## config.mk

```make
export PLATFORM = asap7
export DESIGN_NAME = otp_word_sequencer
export DESIGN_NICKNAME = d
export VERILOG_FILES = /design/src/rtl/otp_pkg.sv /design/src/rtl/otp_word_fifo.sv /design/src/rtl/otp_word_sequencer.sv
export SDC_FILE = /design/constraint.sdc
export NUM_CORES = 1
export LEC_CHECK = 0
export BUFFER_PORTS_ARGS = -buffer_cell BUFx4_ASAP7_75t_R
export CAP_MARGIN = 20
export CELL_PAD_IN_SITES_DETAIL_PLACEMENT = 1
export CELL_PAD_IN_SITES_GLOBAL_PLACEMENT = 1
export CORE_MARGIN = 2
export CORE_UTILIZATION = 45
export CORNER = TC
export CTS_BUF_LIST = BUFx4_ASAP7_75t_R
export CTS_CLUSTER_SIZE = 8
export DETAILED_ROUTE_END_ITERATION = 16
export GPL_TIMING_DRIVEN = 0
export PLACE_DENSITY_LB_ADDON = 0.12
export SLEW_MARGIN = 20
export SYNTH_ARGS = -nofsm -noshare
export SYNTH_HDL_FRONTEND = slang
export SYNTH_SLANG_ARGS = --single-unit
export TNS_END_PERCENT = 5
```

## constraint.sdc

```tcl
# times in ps, capacitances in fF
create_clock -name clk -period 600 [get_ports clk]
set_clock_uncertainty 15 [all_clocks]
set_input_delay 60 -clock clk [delete_from_list [all_inputs] [get_ports clk]]
set_output_delay 60 -clock clk [all_outputs]
set_load 0.5 [all_outputs]
```

## src/rtl/otp_pkg.sv

```systemverilog
// Shared types and widths for the one-time-pad word sequencer slice.
package otp_pkg;
  localparam int OTP_WORD_W = 16;
  localparam int BYTE_W     = 8;

  typedef enum logic [2:0] {
    IDLE    = 3'd0,
    ISSUE   = 3'd1,
    WAIT    = 3'd2,
    RELEASE = 3'd3,
    OUT     = 3'd4
  } otp_state_e;
endpackage

```

## src/rtl/otp_word_fifo.sv

```systemverilog
// Small word FIFO with wrap-around pointers; a push is accepted when full only if a pop happens in the same cycle.
module otp_word_fifo
  import otp_pkg::*;
#(
  parameter int DEPTH = 4,
  localparam int AW = $clog2(DEPTH)
) (
  input  logic                  clk,
  input  logic                  reset,
  input  logic                  push,
  input  logic [OTP_WORD_W-1:0] din,
  input  logic                  pop,
  output logic [OTP_WORD_W-1:0] dout,
  output logic                  full,
  output logic                  empty,
  output logic [AW:0]           count
);
  logic [OTP_WORD_W-1:0] mem [DEPTH];
  logic [AW-1:0]         wr_ptr;
  logic [AW-1:0]         rd_ptr;
  logic                  do_push;
  logic                  do_pop;

  assign full    = (count == (AW+1)'(DEPTH));
  assign empty   = (count == '0);
  assign do_pop  = pop && !empty;
  assign do_push = push && (!full || do_pop);
  assign dout    = mem[rd_ptr];

  always_ff @(posedge clk) begin
    if (do_push) mem[wr_ptr] <= din;
  end

  always_ff @(posedge clk) begin
    if (reset) begin
      wr_ptr <= '0;
      rd_ptr <= '0;
      count  <= '0;
    end else begin
      if (do_push) wr_ptr <= wr_ptr + 1'b1;
      if (do_pop)  rd_ptr <= rd_ptr + 1'b1;
      case ({do_push, do_pop})
        2'b10:   count <= count + 1'b1;
        2'b01:   count <= count - 1'b1;
        default: count <= count;
      endcase
    end
  end
endmodule

```

## src/rtl/otp_word_sequencer.sv

```systemverilog
// Packs bytes into 16-bit words, queues them, and walks each word through the
// encryption block's start/done handshake before presenting it downstream.
module otp_word_sequencer
  import otp_pkg::*;
#(
  parameter int DEPTH   = 4,
  parameter int TIMEOUT = 15,
  localparam int AW = $clog2(DEPTH),
  localparam int TW = (TIMEOUT < 2) ? 1 : $clog2(TIMEOUT)
) (
  input  logic                  clk,
  input  logic                  reset,
  input  logic [BYTE_W-1:0]     in_byte,
  input  logic                  in_valid,
  output logic                  in_ready,
  input  logic                  bypass,
  output logic [OTP_WORD_W-1:0] enc_data,
  output logic                  enc_start,
  output logic                  enc_passthrough,
  input  logic [OTP_WORD_W-1:0] enc_result,
  input  logic                  enc_done,
  output logic [OTP_WORD_W-1:0] out_data,
  output logic                  out_valid,
  input  logic                  out_ready,
  output logic                  overflow,
  output logic                  timeout_err,
  output logic [2:0]            state_dbg,
  output logic [AW:0]           fifo_level_dbg
);
  otp_state_e            state;
  logic                  half;
  logic [BYTE_W-1:0]     hi_byte;
  logic                  pair_done;
  logic [OTP_WORD_W-1:0] packed_word;
  logic                  fifo_pop;
  logic                  fifo_full;
  logic                  fifo_empty;
  logic [OTP_WORD_W-1:0] fifo_dout;
  logic [TW-1:0]         wait_cnt;

  // Both streams use valid/ready: a beat transfers on the rising edge where
  // valid && ready; the producer holds data stable until that edge.
  assign in_ready    = 1'b1;
  assign pair_done   = in_valid && half;
  assign packed_word = {hi_byte, in_byte};
  assign fifo_pop    = (state == IDLE) && !fifo_empty;
  assign state_dbg   = state;

  otp_word_fifo #(.DEPTH(DEPTH)) u_fifo (
    .clk   (clk),
    .reset (reset),
    .push  (pair_done),
    .din   (packed_word),
    .pop   (fifo_pop),
    .dout  (fifo_dout),
    .full  (fifo_full),
    .empty (fifo_empty),
    .count (fifo_level_dbg)
  );

  always_ff @(posedge clk) begin
    if (reset) begin
      half     <= 1'b0;
      hi_byte  <= '0;
      overflow <= 1'b0;
    end else begin
      if (in_valid) begin
        if (!half) hi_byte <= in_byte;
        half <= !half;
      end
      // A pop in the same cycle frees a slot, so only a stalled full FIFO drops.
      if (pair_done && fifo_full && !fifo_pop) overflow <= 1'b1;
    end
  end

  always_ff @(posedge clk) begin
    if (reset) begin
      state           <= IDLE;
      enc_data        <= '0;
      enc_start       <= 1'b0;
      enc_passthrough <= 1'b0;
      out_data        <= '0;
      out_valid       <= 1'b0;
      timeout_err     <= 1'b0;
      wait_cnt        <= '0;
    end else begin
      case (state)
        IDLE: begin
          if (!fifo_empty) begin
            enc_data        <= fifo_dout;
            enc_passthrough <= bypass;
            enc_start       <= 1'b1;
            state           <= ISSUE;
          end
        end
        ISSUE: begin
          wait_cnt <= '0;
          state    <= WAIT;
        end
        WAIT: begin
          if (enc_done) begin
            out_data  <= enc_result;
            enc_start <= 1'b0;
            state     <= RELEASE;
          end else if (wait_cnt == TW'(TIMEOUT - 1)) begin
            timeout_err <= 1'b1;
            out_data    <= '0;
            enc_start   <= 1'b0;
            state       <= RELEASE;
          end else begin
            wait_cnt <= wait_cnt + 1'b1;
          end
        end
        // One low cycle lets the encryption block unlock before the next start.
        RELEASE: begin
          out_valid <= 1'b1;
          state     <= OUT;
        end
        OUT: begin
          if (out_ready) begin
            out_valid <= 1'b0;
            state     <= IDLE;
          end
        end
        default: state <= IDLE;
      endcase
    end
  end
endmodule

```

== Yosys cells after proc, flatten, opt, wreduce, memory -nomap -nowiden ==
Memories as Yosys holds them, arrays and structs flattened. A register that Yosys moved wholly into a read port is not among the register bits.
Index checks and enable logic that the tools add are counted.

* Equality and inequality tests: 13
* Bitwise gates (word level): 3
* Mux-type cells: 19
* Add/sub/neg operators: 5
* Reductions and logical operators: 26

{| class="wikitable"
|+ Operator list
! kind !! count
|-
| $mux 16 || 2
|-
| $pmux 3 s5 || 1
|-
| $mux 3 || 4
|-
| $reduce_and 3->1 || 4
|-
| $reduce_bool 2->1 || 5
|-
| $mux 4 || 2
|-
| $ne 2x2->1 const B || 4
|-
| $pmux 4 s2 || 1
|-
| $reduce_and 2->1 || 4
|-
| $eq 3x2->1 const B || 2
|-
| $eq 3x3->1 const B || 2
|-
| $logic_and 1x1->1 || 6
|-
| $logic_not 3->1 || 2
|-
| $mux 1 || 6
|-
| $pmux 3 s2 || 1
|-
| $add 2x1->2 const B || 2
|-
| $add 4x1->4 const B || 1
|-
| $eq 4x4->1 const B || 1
|-
| $logic_not 1->1 || 4
|-
| $pmux 1 s2 || 2
|-
| $add 3x1->3 const B || 1
|-
| $eq 3x1->1 const B || 1
|-
| $ne 3x3->1 const B || 1
|-
| $not 1->1 || 3
|-
| other kinds (4) || 4
|}

* Input bits: 30
* Logic and storage cells: 80
* Memories: 1
* Bits in registers: 44
* Output and inout bits: 44
* RAM bits: 64

{| class="wikitable"
|+ Memories
! name !! depth !! bits a word !! read ports !! clocked after Yosys merged registers in !! wr ports !! RTL line !! RTL
|-
| u_fifo.mem || 4 || 16 || 1 || 1 || 1 || otp_word_fifo.sv:18 || <nowiki>logic [OTP_WORD_W-1:0] mem [DEPTH];</nowiki>
|}

== Longest topological paths before layout ==
Gate-level depths: netlist of the first run.

* Depth in word-level cells: 8
* Gate-level depth with buffers: 8
* Mapped depth without buffers: 4

== Modules after synthesis ==
A second synthesis of the first run with hierarchy kept.

* Cells, all modules: 704
* Area, all modules: 87.801 um^2

{| class="wikitable"
|+ Modules (own cells, without submodules)
! module !! area an instance (um^2) !! times used !! seq. area each (um^2) !! cells each
|-
| otp_word_fifo || 53.304 || 1 || 21.287 || 435
|-
| otp_word_sequencer || 34.496 || 1 || 15.455 || 269
|}

== Least setup slack after synthesis of the first run ==
Ideal clock, no wire load.

* Kind: register -> register
* Start point: register u_fifo.count[0]
* End point: memory u_fifo.mem[1][10]
* Slack: 337.7 ps
* Stages on the path, launching flop included: 9
* Data required time: 564.2 ps
* Data arrival time: 226.5 ps
* Setup time: 20.8 ps
* Buffers on the path: 4
* Clock period less this slack: 262.3 ps
* Path through: DFFHQNx1 -> BUFx6f -> AND2x4 -> AND3x2 -> BUFx6f -> OR4x1 -> BUFx6f -> BUFx12f -> AOI21x1

* Cells in the longest elaborated chain, start to end: 8
* Elaborated cells on any way between the ends: 10
* Classes of those cells: eq/ne (1); mux (2); reduce/logical (7)

{| class="wikitable"
|+ RTL lines
! what !! RTL line !! RTL
|-
| from (decl) || otp_word_fifo.sv:16 || <nowiki>output logic [AW:0] count</nowiki>
|-
| from (signal assigned) || otp_word_fifo.sv:43 || <nowiki>2'b10: count <= count + 1'b1;</nowiki>
|-
| from (signal assigned) || otp_word_fifo.sv:44 || <nowiki>2'b01: count <= count - 1'b1;</nowiki>
|-
| from (signal assigned) || otp_word_fifo.sv:45 || <nowiki>default: count <= count;</nowiki>
|-
| $logic_not 3->1 || otp_word_fifo.sv:25 || <nowiki>assign empty = (count == '0);</nowiki>
|-
| $logic_not 1->1 || otp_word_fifo.sv:26, otp_word_sequencer.sv:46 ||
|-
| $logic_and 1x1->1 || otp_word_sequencer.sv:46 || <nowiki>assign fifo_pop = (state == IDLE) && !fifo_empty;</nowiki>
|-
| $logic_and 1x1->1 || otp_word_fifo.sv:26 || <nowiki>assign do_pop = pop && !empty;</nowiki>
|-
| $logic_or 1x1->1 * || otp_word_fifo.sv:27 || <nowiki>assign do_push = push && (!full || do_pop);</nowiki>
|-
| $logic_and 1x1->1 * || otp_word_fifo.sv:27 ||
|-
| $mux 1 * || otp_word_fifo.sv:31 || <nowiki>if (do_push) mem[wr_ptr] <= din;</nowiki>
|-
| $mux 1 (implied by the code) * || otp_word_fifo.sv:31 ||
|-
| to (decl) || otp_word_fifo.sv:18 ||
|}

Every way passes the cells marked *; elsewhere a longest branch is shown, timed or not.

==> summary.txt, run 1 <==
Run status
  – Status: finished, final reports clean

Cells and area
  – Fin nets: 780
  – Final cell count without fillers: 862
  – Fill cells: 1265
  – Post-Layout Inst Area: 99.6 sq um
  – Finished Core Util: 0.536
  – Share of layout cells above drive strength 1: 0.396
  – Area growth, synth to finish: 15.2%
  – Diode count: 0

Timing
  – TNS Setup: 0 ps
  – Period utilization: 0.527
  – Hold Fails Final Rpt: 0
  – Min Tclk post-route: 316 ps
  – Unrepaired setup endpoints after global routing: no
  – Final Max Tran Viols: 0
  – Fmax: 3160 MHz
  – Slew margin rel.: 0.713
  – Setup violators final: 0
  – Worst-margin pin slew: 91.8 ps

CTS
  – CTS clk-pin slew, worst paths: 22 ps
  – Max H-tree Level: 4
  – Setup Buffers After CTS: 0
  – CTS resizes: 0
  – CTS tree: built
  – Num CTS Buffers: 17
  – CTS sink cnt: 124
  – Clock Latency Late Sink: 74 ps
  – Clock tree buffer depth: 2
  – Root Driver: BUFx4

Synthesis
  – Synth Instances: 657
  – Post-synthesis sequential area ratio: 0.418
  – FF+latch count, synth: 124
  – Yosys warnings: 1
  – Distinct cell type count after synthesis: 38
  – Synthesized cell area: 86.5 sq um
  – Net Count, Synth: 687
  – Syn avg cell area: 0.132 sq um

Placement
  – Dpl hpwl: 1.63 mm
  – Final GP Congestion: 0.583
  – Area after DPL: 96.7 sq um
  – DP Cell Count: 828
  – Port Buf Inserts: 71

Pwr
  – PD cells: 8420 nW/um^2
  – Worst vdd ir: 0.00280 V
  – Pwr Total: 839 uW
  – LEAKAGE: 99.8 nW

Routing
  – Total wire length: 2.18 mm
  – Vias post-DR: 6383
  – First-pass DRT Iterations: 4
  – WL/cell: 2.53 um
  – Post-DRT Antenna Nets: 0
  – DRC: 0
  – Number of DRC markers in iteration 0: 184
  – Routed vias/inst: 7.40

GRT
  – Vias in the first global route: 6103
  – Grt total ovfl: 0
  – Total GRT Usage: 0.0833
  – Largest net degree at the start of global routing: 17
  – First-pass GRT wire length: 3.34 mm

Worst setup path
  – Crit. End Element: register
  – Cell Chain, Critical Path: INVx1, BUFx2, OA211x2, OR3x1, OA211x2
  – CP Class: register to register
  – Slowest cell delay on critical path: 85 ps
  – Most used cell, CP: OA211x2
  – CP required: 654 ps
  – Reg-to-reg startpoint: u_fifo.rd_ptr[0]
  – Slowest-stage cell, CP: DFFHQNx1
  – FF-to-FF setup slack: 284 ps
  – R2R depth: 5
  – Crit path max fanout: 10
  – RR Endpoint: enc_data[13]
  – Worst setup SP type: register
  – CP arrival: 370 ps

Die
  – Core Rows: 50
  – Core ar.: 186 sq um
  – Die height: 17.9 um
  – Die W: 17.9 um
  – Die ar.: 319 sq um
  – Ports: 74
  – Initial cell density of the core: 0.465

Hold path
  – Hold Path Sink: hi_byte[5]
  – Hold_sp: in_byte[5]
  – Worst hold stages: 2
  – Min-Delay Path Class: input port to register

Job
  – Max-capacitance violation count: 0
## Yosys cell counts, drive strengths merged
library cell,number,area (sq um)
AND2,25,2.25
INV,94,4.18
OR4,8,0.831
AND5,3,0.350
NOR2,3,0.262
XOR2,2,0.321
AO31,1,0.233
BUF,58,6.01
AO21,9,0.787
OAI21,1,0.117
NOR3,2,0.321
AO22,1,0.131
OA21,39,3.98
DFFHQN,124,36.2
AOI21,66,7.70
AND3,13,1.27
AND4,69,7.06
OR2,1,0.0875
TIEHI,1,0.0437
OA31,2,0.437
OR3,27,2.36
NAND2,45,3.99
OA211,59,6.88
OR5,1,0.117
NAND3,3,0.612
## kinds of logic after synthesis
| kind of cell | share of synthesized area |
|---|---|
| simple gates | 0.226 |
| compound gates | 0.234 |
| buf+inv | 0.118 |
| flops | 0.418 |
| xor+xnor | 0.00371 |
| other cells | 0.000506 |
## cell type report
type                            count  area (sq um)  share of cell area
Buffer                             58          6.01              0.0603
Inverter                           94          4.18              0.0420
Sequential cell                   124          36.2               0.363
Timing Repair Buffer               74          7.46              0.0750
Tap cell                          100          2.92              0.0293
Tie cell                            1        0.0437            0.000439
Clock inverter                     11         0.685             0.00688
Clock buffer                       20          2.04              0.0205
Multi-Input combinational cell    380          40.1               0.403
## layout by cell type (no fill, tap or decap), types with 2 or more instances in the layout
cell type,count
AND2x2,24
AND3x1,11
AND4x1,68
AND5x1,3
AO21x1,9
AOI21x1,66
BUFx12f,4
BUFx2,37
BUFx3,6
BUFx4,91
BUFx4f,3
BUFx6f,11
DFFHQNx1,124
INVx1,90
INVx2,12
INVx3,2
NAND2x1,44
NAND3x1,2
NOR2x1,3
NOR3x1,2
OA211x2,59
OA21x2,39
OA31x2,2
OR3x1,27
OR4x1,7
XOR2x2,2
## report_power, final
part / internal, mW / switching, mW / total [mW]
sequential: 0.333 / 0.0329 / 0.366
clock: 0.0642 / 0.0895 / 0.154
combinational: 0.172 / 0.147 / 0.320
## through the flow
stage	setup WS [ps]	hold WS [ps]
floorplan	338	36.6
detailed placement	291	38.2
CTS	287	1.59
global placement	290	37.7
finish	284	8.84
global route	277	2.73
## flip-flops by register name, indices dropped and copies added, names as in the netlist
| register | count |
|---|---|
| u_fifo.mem | 64 |
| u_fifo.count | 3 |
| enc_passthrough | 1 |
| enc_start | 1 |
| u_fifo.rd_ptr | 2 |
| timeout_err | 1 |
| enc_data | 16 |
| hi_byte | 8 |
| wait_cnt | 4 |
| out_data | 16 |
| state_dbg | 3 |
| out_valid | 1 |
| half | 1 |
| u_fifo.wr_ptr | 2 |
| overflow | 1 |
## routing by layer
metal  vias to the layer above  track usage  wire length, um
M2                        3515        0.188              870
M6                           0            0                0
M7                           -            0                0
M5                           0       0.0226               62
M3                         335        0.169             1070
M4                          69       0.0243              184
M1                        2464            -                -
## worst max-delay path by stage
| stage | from | endpoint | slack, ps |
|---|---|---|---|
| after CTS | u_fifo.rd_ptr[0] | enc_data[13] | 287 |
| after global placement | u_fifo.rd_ptr[0] | enc_data[13] | 290 |
| after global routing | u_fifo.rd_ptr[0] | enc_data[13] | 277 |
| after floorplan | u_fifo.count[0] | u_fifo.mem[1][10] | 338 |
| after detailed placement | u_fifo.rd_ptr[0] | enc_data[13] | 291 |
| final | u_fifo.rd_ptr[0] | enc_data[13] | 284 |
## critical path: cells and delay by family (launching register included)
family,cells,cell delay [ps]
flops,1,85
buf+inv,2,93
simple gates,1,32
compound gates,2,82
## timing repair
item,CTS,global route
setup endpoints to repair,0,0
hold buffers,1,2
endpoints found under the hold margin,3,2
No activity file was read; power rests on OpenSTA's default activity.
==> run 2, diff against run 1 <==
Settings changed: ABC_AREA set to 1, CORE_UTILIZATION 45 to 43.
Clock period 600 ps to 260 ps, I/O delays scaled along.
==> run 2 against run 1 <==
Against the previous run: the run now ends with negative setup slack unresolved; design area increased by 2.7%; non-clock buffer count increased by 66; critical path depth increased by 3; final cell count increased by 5.9%; global-route usage decreased by 0.77 points; clock power increased by 130%; combinational power increased to 3.1 times the previous value; sequential cell count unchanged; setup slack got worse by 300 ps; die area decreased by 1.9%; via count decreased by 8.5%; clock-buffer cell count decreased by 1.
==> summary.txt, run 2 <==
Run status
  – Status: finished, violations left
  – Violations in the final reports: negative setup slack

CTS
  – Max H-tree Level: 4
  – Num CTS Buffers: 17
  – Clock Latency Late Sink: 74 ps
  – CTS sink cnt: 124
  – Root Driver: BUFx4
  – CTS tree: built
  – Clock tree buffer depth: 2
  – CTS clk-pin slew, worst paths: 23 ps

Timing
  – Worst-margin pin slew: 89.3 ps
  – Slew margin rel.: 0.721
  – Period utilization: 1.08
  – Fmax: 3550 MHz
  – Worst hold slack: 4.90 ps
  – Setup violators final: 82
  – Unrepaired setup endpoints after global routing: yes
  – Hold Fails Final Rpt: 0
  – Final Max Tran Viols: 0
  – Final worst slack: -21.3 ps
  – Min Tclk post-route: 281 ps

Synthesis
  – Synth Instances: 623
  – Adder-Cell Fraction of Synth Area: 0
  – Yosys top cell area share: 0.449
  – FFs w/ async S/R, synth: 0
  – Main combinational cell family by area after synthesis: compound AO/OA/AOI/OAI gates
  – Most common cell in the netlist: DFFHQNx1
  – Compound-cell area share of the yosys netlist: 0.245
  – Top cells by area, synth: DFFHQNx1 (45%), NOR2x1 (9.7%), AO21x1 (9.2%)
  – Distinct cell type count after synthesis: 28
  – Main synth FF type: DFFHQNx1
  – Yosys warnings: 1
  – Post-synthesis sequential area ratio: 0.449
  – Syn avg cell area: 0.129 sq um
  – XOR/XNOR Fraction of Synth Area: 0.00398
  – Synthesized cell area: 80.6 sq um
  – Area leader, netlist: DFFHQNx1
  – Simple-Gate Fraction of Synth Area: 0.224
  – FF+latch count, synth: 124
  – Net Count, Synth: 653
  – Post-synth top cells: DFFHQNx1 (124), NOR2x1 (89), AO21x1 (85)

Die
  – Core Rows: 50
  – Core ar.: 184 sq um
  – Die W: 17.7 um
  – Die height: 17.7 um
  – Die ar.: 313 sq um
  – Ports: 74
  – Initial cell density of the core: 0.439

Cells and area
  – Diode count: 0
  – Commonest non-fill, non-tap cell in the layout: DFFHQNx1
  – Largest Register: u_fifo.mem
  – Share of layout cells above drive strength 1: 0.455
  – Leading registers by flop count: u_fifo.mem: 64 flops, enc_data: 16 flops, out_data: 16 flops
  – Fin nets: 833
  – Fill cells: 1339
  – Max reg flops: 64
  – Area growth, synth to finish: 27.0%
  – Post-Layout Inst Area: 102 sq um
  – Most frequent cells in the layout: DFFHQNx1 (122), BUFx4 (88), NOR2x1 (86)

Pwr
  – Worst vdd ir: 0.00599 V
  – Pwr Total: 2.22 mW
  – PD cells: 21700 nW/um^2
  – LEAKAGE: 100 nW

Placement
  – Area after DPL: 90.6 sq um
  – Final GP Congestion: 0.559
  – Port Buf Inserts: 70
  – Dpl hpwl: 1.38 mm

Worst setup path
  – CP arrival: 334 ps
  – CP required: 312 ps
  – Crit. End Element: register
  – CP Class: register to register
  – Worst setup SP type: register
  – Crit path max fanout: 10

GRT
  – Largest net degree at the start of global routing: 17
  – First-pass GRT wire length: 3.04 mm
  – Grt total ovfl: 0
  – Total GRT Usage: 0.0756
  – Vias in the first global route: 5773

Routing
  – Post-DRT Antenna Nets: 0
  – M4 WL post-DR: 114 um
  – Number of DRC markers in iteration 0: 70
  – First-pass DRT Iterations: 4
  – Routed vias/inst: 6.40
  – WL/cell: 2.15 um
  – WL M2: 778 um
  – DRC: 0
  – Total wire length: 1.96 mm
  – Vias post-DR: 5842
  – Routed length on M3: 1.00 mm

Job
  – Max-capacitance violation count: 0

Hold path
  – Min-Delay Path Class: input port to register
==> run 2: metal layers <==
layer / track usage / vias up / part of all wire
M6: 0 / 0 / 0
M5: 0.0240 / 0 / 0.033
M2: 0.159 / 3177 / 0.40
M3: 0.161 / 216 / 0.51
M7: 0 / - / 0
M4: 0.0208 / 63 / 0.058
M1: - / 2386 / -
==> run 2: power by group <==
group,internal (mW),switching (mW),leakage (nW)
Clock,0.143,0.207,2.98
Combinational,0.546,0.433,69.3
Sequential,0.794,0.0957,27.7
Total,1.48,0.735,100
==> run 2: critical path, stage by stage, from the launching register on <==
cell and delay, ps:
DFFHQNx1 64, NAND2x2 24, NOR2x2 14, AOI21x1 30, BUFx3 27, AND3x4 36, BUFx12f 24, NOR2x1 10
AO21x1 24
==> run 2: final cells by class <==
class	count	area, sq um	share of cell area
Buffer	37	4.18	0.0409
Clock buffer	19	1.94	0.0190
Clock inverter	10	0.700	0.00684
Inverter	68	3.16	0.0309
Multi-Input combinational cell	393	38.7	0.378
Sequential cell	124	36.2	0.354
Tap cell	100	2.92	0.0285
Tie cell	1	0.0437	0.000427
Timing Repair Buffer	161	14.5	0.141
==> run 2: what timing repair did <==
action                                  CTS  global route
endpoints found under the setup margin  103           108
setup buffers                            13            15
endpoints found under the hold margin    69             2
gates cloned                              0             2
gates resized for setup                  26            26
hold buffers                             59             2
pin swaps                                 9             9
==> run 2: cells by family after synthesis <==
logic type | count (synthesis)
DFF | 124
xor gates and xnor gates | 2
other | 1
AOI/OAI and AO/OA | 196
and+or+nand+nor | 195
buffers and inverters | 105
==> run 2: worst paths after layout <==
kind | to | startpoint | cells after the start | slack [ps]
setup / recovery | u_fifo.mem[0][15] | u_fifo.count[1] | 8 | -21
hold / removal | u_fifo.mem[2][2] | in_byte[2] | 4 | 5
setup reg to reg | u_fifo.mem[0][15] | u_fifo.count[1] | 8 | -21
hold reg to reg | enc_data[12] | enc_data[12] | 2 | 51
==> run 2: stage by stage <==
stage	worst slack (ps)	utilization	instances	setup TNS [ps]
final	-21.3	0.557	913	-1284
after global routing	-28.4	0.557	913	-1951
after CTS	-24.3	0.542	894	-1057
after detailed placement	-45.0	0.493	793	-2775
after global placement	-38.4	0.493	793	-2408
after floorplan	-14.5	-	623	-458
==> run 3, diff against run 2 <==
Settings changed: RECOVER_POWER set to 50, TNS_END_PERCENT 5 to 50.
==> run 3 against run 2 <==
Against the previous run: the run still ends with negative setup slack unresolved; critical path depth is 1 lower; sequential share of layout area fell by 0.24 points; utilization rose by 0.40 points; final cell count shrank 0.99%; clock power grew 1%; critical path type unchanged.
==> summary.txt, run 3 (synthesis gave the netlist of run 2 again) <==
Routing
  – Vias post-DR: 5906
  – Routed vias/inst: 6.53
  – Post-DRT Antenna Nets: 0
  – Number of DRC markers in iteration 0: 80
  – First-pass DRT Iterations: 3
  – Total wire length: 1.98 mm
  – WL/cell: 2.19 um
  – DRC: 0

Cells and area
  – Multi-input logic area: 40.1 sq um
  – Area growth, synth to finish: 27.9%
  – Diode count: 0
  – Fin nets: 822
  – Most frequent cells in the layout: DFFHQNx1 (121), BUFx4 (90), AO21x1 (85)
  – Finished Core Util: 0.561
  – Commonest non-fill, non-tap cell in the layout: DFFHQNx1
  – Leading registers by flop count: u_fifo.mem: 64 flops, enc_data: 16 flops, out_data: 16 flops
  – Fill cells: 1301
  – Share of layout cells above drive strength 1: 0.480
  – Max reg flops: 64
  – Largest Register: u_fifo.mem
  – Register area: 36.2 sq um

Pwr
  – PD cells: 21200 nW/um^2
  – Worst vdd ir: 0.00665 V
  – LEAKAGE: 102 nW

Worst setup path
  – Buf+Inv Stages, Crit Path: 1
  – R2R depth: 7
  – Slowest cell delay on critical path: 69 ps
  – RR Endpoint: u_fifo.mem[3][10]
  – Crit path max fanout: 6
  – Worst setup SP type: register
  – CP required: 306 ps
  – Most used cell, CP: NOR2x2
  – CP arrival: 324 ps
  – Critical path launch point: state_dbg[2]
  – Crit. End Element: register
  – Slowest-stage cell, CP: DFFHQNx2
  – FF-to-FF setup slack: -17 ps
  – CP Class: register to register
  – Critical path's top delay family: simple AND/OR/NAND/NOR gates
  – Reg-to-reg startpoint: state_dbg[2]
  – Cell Chain, Critical Path: NAND3x2, AOI21x1, NAND2x2, NOR2x2, BUFx6f, NOR2x2, AO21x1

Timing
  – Fmax: 3600 MHz
  – Min Tclk post-route: 277 ps
  – Worst-margin pin slew: 85.3 ps
  – Period utilization: 1.07
  – Final worst slack: -17.5 ps
  – Hold Fails Final Rpt: 0
  – Setup violators final: 76
  – Worst hold slack: 4.81 ps
  – Slew margin rel.: 0.733
  – Unrepaired setup endpoints after global routing: yes
  – Final Max Tran Viols: 0

Die
  – Initial cell density of the core: 0.439
  – Die W: 17.7 um
  – Core Rows: 50
  – Ports: 74
  – Die ar.: 313 sq um
  – Die height: 17.7 um
  – Core ar.: 184 sq um

Run status
  – Status: finished, violations left
  – Violations in the final reports: negative setup slack

GRT
  – Vias in the first global route: 5757
  – M4 Resource Use GR: 0.0270
  – Grt total ovfl: 0
  – M3 global-route usage: 0.159
  – First-pass GRT wire length: 3.11 mm
  – Total GRT Usage: 0.0775
  – Largest net degree at the start of global routing: 17
  – Grt M2 use: 0.166
  – Most Used Layer, Global Route: M2

Hold path
  – Hold_sp: bypass
  – Hold Path Sink: enc_passthrough
  – Min-Delay Path Class: input port to register
  – Worst hold stages: 4

CTS
  – CTS tree: built
  – CTS clk-pin slew, worst paths: 22 ps
  – Num CTS Buffers: 17
  – Root Driver: BUFx4
  – Clock tree buffer depth: 2
  – Max H-tree Level: 4
  – CTS sink cnt: 124
  – Clock Latency Late Sink: 74 ps

Placement
  – Port Buf Inserts: 70
  – Final GP Congestion: 0.554
  – Dpl hpwl: 1.38 mm

Job
  – Max-capacitance violation count: 0
-- run 3: cell types whose count changed in the layout (fill, tap and decap cells not counted), sizes merged --
cell / change
BUF: -10
INV: +1
-- run 3: how the worst max path moves through the flow --
stage,endpoint,slack (ps),depth (start not counted)
CTS,u_fifo.mem[3][10],-22,7
finish,u_fifo.mem[3][10],-17,7
global route,u_fifo.mem[2][14],-27,8
detailed placement,u_fifo.mem[3][10],-44,7
global placement,u_fifo.mem[3][10],-40,7
floorplan,u_fifo.mem[3][10],-15,7
-- run 3: what timing repair did --
action | CTS | global route
gates resized for setup | 34 | 43
gates cloned | 5 | 0
pin swaps | 5 | 6
setup buffers | 11 | 5
hold buffers | 58 | 1
endpoints found under the setup margin | 94 | 102
hold endpoints to repair | 69 | 1
-- run 3: per-layer routing --
| metal | part of all wire | vias to the layer above | routed length [um] |
|---|---|---|---|
| M1 | - | 2366 | - |
| M4 | 0.076 | 55 | 150 |
| M3 | 0.50 | 245 | 986 |
| M2 | 0.39 | 3240 | 776 |
| M5 | 0.035 | 0 | 69 |
| M6 | 0 | 0 | 0 |
| M7 | 0 | - | 0 |
-- run 3: cell type report --
cell class | instances | share of cell area
buffer | 37 | 0.0422
clock buffer | 20 | 0.0198
clock inverter | 11 | 0.00679
inverter | 68 | 0.0304
multi-input combinational | 393 | 0.389
sequential | 124 | 0.351
tap | 100 | 0.0283
tie | 1 | 0.000424
timing repair buffer | 150 | 0.132
-- run 3: report_power, final --
part	switching (mW)	total [mW]	internal, mW	leakage (nW)
logic	0.416	0.934	0.518	70.9
registers	0.104	0.899	0.795	27.8
clock network	0.205	0.353	0.149	3.05
-- run 3: worst min-delay path, stage by stage --
cell	delay, ps
BUFx2	16
BUFx4	24
BUFx2	19
OA21x2	23
-- run 3: metrics by stage --
| step | area [sq um] | std cells | setup TNS, ps | setup slack [ps] | power, mW |
|---|---|---|---|---|---|
| 4_1_cts | 101 | 898 | -1174 | -21.9 | 2.16 |
| 3_5_place_dp | 90.9 | 793 | -2603 | -44.4 | 1.78 |
| 6_report | 103 | 904 | -930 | -17.5 | 2.19 |
| 3_3_place_gp | 90.9 | 793 | -2220 | -40.1 | 1.77 |
| 5_1_grt | 103 | 904 | -1736 | -27.3 | 2.27 |
| 2_1_floorplan | 80.8 | 623 | -362 | -14.5 | 1.60 |
